[src/rtl/rv32i_timer_pkg.sv]
// Shared definitions for the rv32i machine timer: halfword register indices,
// control bit positions, reset constants and a halfword-select helper.
package rv32i_timer_pkg;

    localparam int PORT_LEN = 16;

    localparam logic [3:0] MTIME_0    = 4'd0;
    localparam logic [3:0] MTIME_1    = 4'd1;
    localparam logic [3:0] MTIME_2    = 4'd2;
    localparam logic [3:0] MTIME_3    = 4'd3;
    localparam logic [3:0] MTIMECMP_0 = 4'd4;
    localparam logic [3:0] MTIMECMP_1 = 4'd5;
    localparam logic [3:0] MTIMECMP_2 = 4'd6;
    localparam logic [3:0] MTIMECMP_3 = 4'd7;
    localparam logic [3:0] CTRL       = 4'd8;
    localparam logic [3:0] PRESCALE   = 4'd9;

    localparam int CTRL_ENABLE_BIT  = 0;
    localparam int CTRL_PENDING_BIT = 1;

    localparam logic [63:0] MTIMECMP_RESET = 64'hFFFF_FFFF_FFFF_FFFF;

    function automatic logic [PORT_LEN-1:0] halfword(input logic [63:0] value,
                                                     input logic [1:0]  sel);
        return value[sel*PORT_LEN +: PORT_LEN];
    endfunction

endpackage

[src/rtl/rv32i_timer_if.sv]
// Bus-side port bundle of the timer: strobes, halfword index, data and interrupt.
interface rv32i_timer_if;
    import rv32i_timer_pkg::*;

    logic                write_i;
    logic                read_i;
    logic [3:0]          addr_i;
    logic [PORT_LEN-1:0] data_i;
    logic [PORT_LEN-1:0] data_o;
    logic                irq_o;

    modport master (output write_i, read_i, addr_i, data_i, input  data_o, irq_o);
    modport slave  (input  write_i, read_i, addr_i, data_i, output data_o, irq_o);

endinterface

[src/rtl/rv32i_timer_prescaler.sv]
// Tick divider for the timer: one-cycle tick every value_i+1 enabled cycles.
// Only built when RV32I_TIMER_PRESCALER_EN is defined.
`ifdef RV32I_TIMER_PRESCALER_EN
module timer_prescaler #(
    parameter int PRESCALE_BITS = 16
) (
    input  logic                     clk_i,
    input  logic                     reset_i,
    input  logic                     enable_i,
    input  logic                     load_i,
    input  logic [PRESCALE_BITS-1:0] value_i,
    output logic                     tick_o
);

    logic [PRESCALE_BITS-1:0] count_q;

    assign tick_o = enable_i && (count_q == value_i);

    // Counter sits at zero while disabled so the first tick lands P cycles after enable.
    always_ff @(posedge clk_i or posedge reset_i) begin
        if (reset_i) begin
            count_q <= '0;
        end else if (load_i || !enable_i || tick_o) begin
            count_q <= '0;
        end else begin
            count_q <= count_q + PRESCALE_BITS'(1);
        end
    end

endmodule
`endif

[src/rtl/rv32i_timer.sv]
// Memory-mapped 64-bit machine timer with halfword snapshot reads and staged writes.
// Optional tick divider at index 9 is enabled by defining RV32I_TIMER_PRESCALER_EN.
module rv32i_timer
    import rv32i_timer_pkg::*;
#(
    parameter int PRESCALE_BITS = 16
) (
    input  logic         clk_i,
    input  logic         reset_i,
    rv32i_timer_if.slave bus
);

    logic [63:0]         mtime_q, mtime_d;
    logic [63:0]         mtimecmp_q, mtimecmp_d;
    logic [63:0]         mtime_shadow_q;
    logic [63:0]         mtimecmp_shadow_q;
    logic [47:0]         mtime_stage_q;
    logic [47:0]         mtimecmp_stage_q;
    logic                enable_q;
    logic                irq_q;
    logic [PORT_LEN-1:0] data_q;
    logic [PORT_LEN-1:0] rdata;
    logic                tick;
    logic                commit_mtime;
    logic                commit_mtimecmp;
    logic [PRESCALE_BITS-1:0] prescale_rd;

    assign commit_mtime    = bus.write_i && (bus.addr_i == MTIME_3);
    assign commit_mtimecmp = bus.write_i && (bus.addr_i == MTIMECMP_3);

`ifdef RV32I_TIMER_PRESCALER_EN
    logic [PRESCALE_BITS-1:0] prescale_q;
    logic                     prescale_load;

    assign prescale_load = bus.write_i && (bus.addr_i == PRESCALE);
    assign prescale_rd   = prescale_q;

    always_ff @(posedge clk_i or posedge reset_i) begin
        if (reset_i) begin
            prescale_q <= '0;
        end else if (prescale_load) begin
            prescale_q <= PRESCALE_BITS'(bus.data_i);
        end
    end

    timer_prescaler #(
        .PRESCALE_BITS (PRESCALE_BITS)
    ) u_prescaler (
        .clk_i    (clk_i),
        .reset_i  (reset_i),
        .enable_i (enable_q),
        .load_i   (prescale_load),
        .value_i  (prescale_q),
        .tick_o   (tick)
    );
`else
    assign tick        = enable_q;
    assign prescale_rd = '0;
`endif

    // Index 0 and 4 read live; the upper halfwords come from the snapshot taken then.
    always_comb begin
        rdata = '0;
        case (bus.addr_i)
            MTIME_0:                         rdata = mtime_q[PORT_LEN-1:0];
            MTIME_1, MTIME_2, MTIME_3:       rdata = halfword(mtime_shadow_q, bus.addr_i[1:0]);
            MTIMECMP_0:                      rdata = mtimecmp_q[PORT_LEN-1:0];
            MTIMECMP_1, MTIMECMP_2, MTIMECMP_3:
                                             rdata = halfword(mtimecmp_shadow_q, bus.addr_i[1:0]);
            CTRL: begin
                rdata[CTRL_ENABLE_BIT]  = enable_q;
                rdata[CTRL_PENDING_BIT] = irq_q;
            end
            PRESCALE:                        rdata = PORT_LEN'(prescale_rd);
            default:                         rdata = '0;
        endcase
    end

    // A commit to mtime overrides a coincident tick.
    always_comb begin
        mtime_d = mtime_q;
        if (commit_mtime) begin
            mtime_d = {bus.data_i, mtime_stage_q};
        end else if (tick) begin
            mtime_d = mtime_q + 64'd1;
        end
        mtimecmp_d = commit_mtimecmp ? {bus.data_i, mtimecmp_stage_q} : mtimecmp_q;
    end

    always_ff @(posedge clk_i or posedge reset_i) begin
        if (reset_i) begin
            mtime_q           <= '0;
            mtimecmp_q        <= MTIMECMP_RESET;
            mtime_shadow_q    <= '0;
            mtimecmp_shadow_q <= '0;
            mtime_stage_q     <= '0;
            mtimecmp_stage_q  <= '0;
            enable_q          <= 1'b0;
            irq_q             <= 1'b0;
            data_q            <= '0;
        end else begin
            mtime_q    <= mtime_d;
            mtimecmp_q <= mtimecmp_d;
            irq_q      <= enable_q && (mtime_q >= mtimecmp_q);

            if (bus.read_i) begin
                data_q <= rdata;
                if (bus.addr_i == MTIME_0) begin
                    mtime_shadow_q <= mtime_q;
                end
                if (bus.addr_i == MTIMECMP_0) begin
                    mtimecmp_shadow_q <= mtimecmp_q;
                end
            end

            if (bus.write_i) begin
                case (bus.addr_i)
                    MTIME_0:    mtime_stage_q[15:0]     <= bus.data_i;
                    MTIME_1:    mtime_stage_q[31:16]    <= bus.data_i;
                    MTIME_2:    mtime_stage_q[47:32]    <= bus.data_i;
                    MTIMECMP_0: mtimecmp_stage_q[15:0]  <= bus.data_i;
                    MTIMECMP_1: mtimecmp_stage_q[31:16] <= bus.data_i;
                    MTIMECMP_2: mtimecmp_stage_q[47:32] <= bus.data_i;
                    CTRL:       enable_q <= bus.data_i[CTRL_ENABLE_BIT];
                    default:    ;
                endcase
            end
        end
    end

    assign bus.data_o = data_q;
    assign bus.irq_o  = irq_q;

endmodule
[src/flat_wrapper.sv]
// flat-port wrapper written by rule: the top's interface ports become plain ports
module rv32i_timer_flat import rv32i_timer_pkg::*;
#(
    parameter int PRESCALE_BITS = 16
)
  (clk_i, reset_i, bus_write_i, bus_read_i, bus_addr_i, bus_data_i, bus_data_o, bus_irq_o);
  rv32i_timer_if bus_i ();
  input  logic clk_i;
  input  logic reset_i;
  input wire logic [$bits(bus_i.write_i)-1:0] bus_write_i;
  input wire logic [$bits(bus_i.read_i)-1:0] bus_read_i;
  input wire logic [$bits(bus_i.addr_i)-1:0] bus_addr_i;
  input wire logic [$bits(bus_i.data_i)-1:0] bus_data_i;
  output wire logic [$bits(bus_i.data_o)-1:0] bus_data_o;
  output wire logic [$bits(bus_i.irq_o)-1:0] bus_irq_o;
  assign bus_i.write_i = bus_write_i;
  assign bus_i.read_i = bus_read_i;
  assign bus_i.addr_i = bus_addr_i;
  assign bus_i.data_i = bus_data_i;
  assign bus_data_o = bus_i.data_o;
  assign bus_irq_o = bus_i.irq_o;
  rv32i_timer #(.PRESCALE_BITS(PRESCALE_BITS)) u_core (.clk_i(clk_i), .reset_i(reset_i), .bus(bus_i));
endmodule
[config.mk]
export PLATFORM = asap7
export DESIGN_NAME = rv32i_timer_flat
export DESIGN_NICKNAME = d
export VERILOG_FILES = /design/src/rtl/rv32i_timer_pkg.sv /design/src/rtl/rv32i_timer_if.sv /design/src/rtl/rv32i_timer_prescaler.sv /design/src/rtl/rv32i_timer.sv /design/src/flat_wrapper.sv
export SDC_FILE = /design/constraint.sdc
export NUM_CORES = 1
export LEC_CHECK = 0
export ABC_AREA = 1
export BUFFER_PORTS_ARGS = -buffer_cell BUFx2_ASAP7_75t_R
export CORE_ASPECT_RATIO = 1.1
export CORE_MARGIN = 3
export CORE_UTILIZATION = 63
export CORNER = BC
export DETAILED_ROUTE_END_ITERATION = 10
export MAX_ROUTING_LAYER = M5
export PLACE_DENSITY_LB_ADDON = 0.25
export SETUP_SLACK_MARGIN = 30.0
export SLEW_MARGIN = 25
export SYNTH_ARGS = -nofsm -noshare
export SYNTH_HDL_FRONTEND = slang
export SYNTH_SLANG_ARGS = --single-unit
export TNS_END_PERCENT = 20
[constraint.sdc]
# times in ps, capacitances in fF
create_clock -name clk_i -period 1200 [get_ports clk_i]
set_input_delay 60 -clock clk_i [delete_from_list [all_inputs] [get_ports clk_i]]
set_output_delay 60 -clock clk_i [all_outputs]
set_load 1 [all_outputs]
==> qor.csv <==
metric;value;unit
status;completed;
Post-synth ARST share;100;%
post-route cell area;306;um2
CTS resizes;0;
CTS Hold Buffers Added;0;
first-pass GRT wire length;9.74;mm
Routed Antenna Nets;0;
flip-flop and latch area;130;um2
Largest stage delay, worst path;94;ps
register share of total power;43.2;%
CP required;1261;ps
nets;2319;
share of cells above drive strength 1;15.0;%
CP arrival;428;ps
cell area after placement;297;um2
Worst path top cell family by delay;simple AND/OR/NAND/NOR gates;
Residual DRC;0;
Longest Clk Path Bufs;3;
WS Path Type;primary input to flip-flop;
drt via density;7.91;
top_reg_cell synth;DFFASRHQNx1;
post-synthesis register bit count;342;
WP buf/inv;3;
critical path peak fanout;54;
Power Density;5460;nW/um2
DRT Pass-1 Iters;4;
worst-skew pair later-pin latency;70;ps
Area Growth Syn to Fin;8.07;%
Floorplan Core Area;441;um2
Via Count;19500;
VDD IR max;2.42;mV
CTS tree;built;
Total GRT Usage;13.5;%
syn avg cell area;0.141;um2
RSZ-0062 raised after global routing;false;
fin cells;2469;
max-cap check violation count;0;
Slew headroom;23.6;%
CTS buffer count;19;
internal power;1.03;mW
die area;740;um2
ant diodes;0;
postcts setup bufs;0;
slowest CP cell;NOR2x2;
CP Cell Sequence;BUFx2 > AND2x2 > INVx2 > NOR2x2 > NOR2x2 > INVx2 > OA211x2 > AO21x1;
clk_skew;7.41;ps
Gate power share;37.5;%
floorplan row count;81;
initial core utilization;64.2;%
placed insts;2433;
CTS root buf;BUFx8;
Final Cycle Share;30.6;%
hpwl dp;4.70;mm
Yosys Warn Count;1;
final setup fails;0;
chip height;28.2;um
Pleak;140;nW
clock sinks;342;
library cells used by synthesis;42;
grt ovf;0;
Clk pwr share;19.4;%
Clock transition at path regs;16;ps
top cells by area, synth;DFFASRHQNx1 46%, NOR2x1 8.5%, AO21x1 7.7%;
DR WL/cell;2.66;um
Multi-input gate area;132;um2
net switching power figure;637;uW
Synth Cell Area;283;um2
input/output buffers;40;
drt initial violations;529;
Slew Viols, Final;0;
min Tclk post-route;367;ps
number of global-route vias before repair;16600;
Fill cells;2252;
number of top-level pins;41;
Mapped Cells;2004;
worst hold path class;primary input to asynchronous set/reset pin;
startpoint types;primary input;
Routed Wire Length;6.56;mm
Switching Share;38.1;%
element type at the critical path end;flip-flop;
post-synth top area share;45.8;%
largest net degree at the start of global routing;118;
Max Fclk;2720;MHz
Setup TNS;0;ps
Seq/Total Area, Yosys;45.8;%
slew of the pin with the lowest slew margin;245;ps
CTS HTree Levels;1;
Final Hold Vio Count;0;
Die Wd;26.2;um
area leader, netlist;DFFASRHQNx1;
GP Congestion;0.664;
metrics by stage:
stage / hold slack, ps / util, % / setup slack (ps) / total power [mW]
global route: 4.14 / 69.4 / 837 / 1.71
floorplan: 38.2 / - / 186 / 1.29
CTS: 18.3 / 69.2 / 849 / 1.66
finish: 2.48 / 69.4 / 833 / 1.67
global placement: 39.4 / 67.5 / 784 / 1.33
detailed placement: 39.3 / 67.5 / 782 / 1.34
power by group through the flow:
stage	combinational (mW)	sequential [mW]	clock (mW)
4_1_cts	0.619	0.719	0.322
3_5_place_dp	0.616	0.727	0
6_report	0.626	0.721	0.323
2_1_floorplan	0.592	0.694	0
5_1_grt	0.650	0.728	0.333
3_3_place_gp	0.608	0.725	0
placed cells by master (no fill, tap or decap), types with 19 or more instances in the layout:
cell	count
MAJx2	24
AOI22x1	36
AND3x1	49
BUFx2	41
OA21x2	88
TIEHIx1	342
OAI21x1	78
NOR2x1	276
BUFx16f	19
NAND2x1	188
XOR2x2	44
DFFASRHQNx1	342
OAI22x1	20
XNOR2x2	22
AO32x1	35
AO21x1	250
INVx1	259
Yosys cell counts, types with 13 or more instances:
master and number:
MAJx2 24, AO22x1 13, DFFASRHQNx1 342, AND3x1 50
NAND2x1 190, AND2x2 17, AOI22x1 36, OAI22x1 20
INVx1 260, AOI21x1 18, NAND3x1 13, XNOR2x2 22
BUFx2 112, OA21x2 88, AO21x1 250, XOR2x2 44
OAI21x1 78, NOR2x1 276, AO32x1 35, AND4x1 15
area by class of cell:
type | instances | area share (%)
clock buffer | 28 | 2.37
clock inverter | 5 | 0.133
inverter | 266 | 3.85
multi-input combinational | 1269 | 43.2
sequential | 342 | 42.4
tap | 162 | 1.54
tie | 342 | 4.89
timing repair buffer | 55 | 1.67
worst register-to-register path: cells and delay by family (launching register included):
family | cells | stage delay, ps
simple gates | 1 | 79
compound gates | 2 | 65
flops | 1 | 60
buf+inv | 1 | 72
sequential cells by signal, indices dropped and copies added, names as in the netlist:
signal and count:
u_core.bus.data_o 16, u_core.bus.irq_o 1, u_core.enable_q 1, u_core.mtime_q 64, u_core.mtime_shadow_q 50, u_core.mtime_stage_q 48
u_core.mtimecmp_q 64, u_core.mtimecmp_shadow_q 50, u_core.mtimecmp_stage_q 48
per-layer routing:
layer / up-vias / part of all wire [%] / track usage (%) / wire length [um]
M3: 1675 / 51 / 21.9 / 3370
M7: - / 0 / - / 0
M1: 6756 / - / - / -
M5: 0 / 2.2 / 1.48 / 141
M2: 11000 / 31 / 24.1 / 2060
M6: 0 / 0 / - / 0
M4: 126 / 15 / 2.59 / 979
path summary, 6_finish.rpt:
check	end	from	slack, ps	cells after the start
min in group clk_i	u_core.mtimecmp_stage_q[10]	bus_data_i[10]	18	2
worst min-delay path	u_core.mtimecmp_stage_q[37]	reset_i	2	2
worst max register to register	u_core.mtime_q[0]	u_core.enable_q	917	4
worst min register to register	u_core.mtime_q[4]	u_core.mtime_stage_q[4]	38	1
worst max-delay path	u_core.mtime_q[0]	bus_addr_i[0]	833	8
max in group asynchronous	u_core.mtime_stage_q[21]	reset_i	946	6
kinds of logic (layout without fill, tap and decap cells):
kind of cell,Yosys count,after routing,share of synthesized area [%]
fa+ha+maj,24,24,1.11
compound gates,569,569,21.3
xor+xnor,68,68,3.86
other cells,1,342,0.0155
simple gates,608,608,20.3
buf+inv,392,354,7.58
flops,342,342,45.8
(Power assumes the default switching activity.)
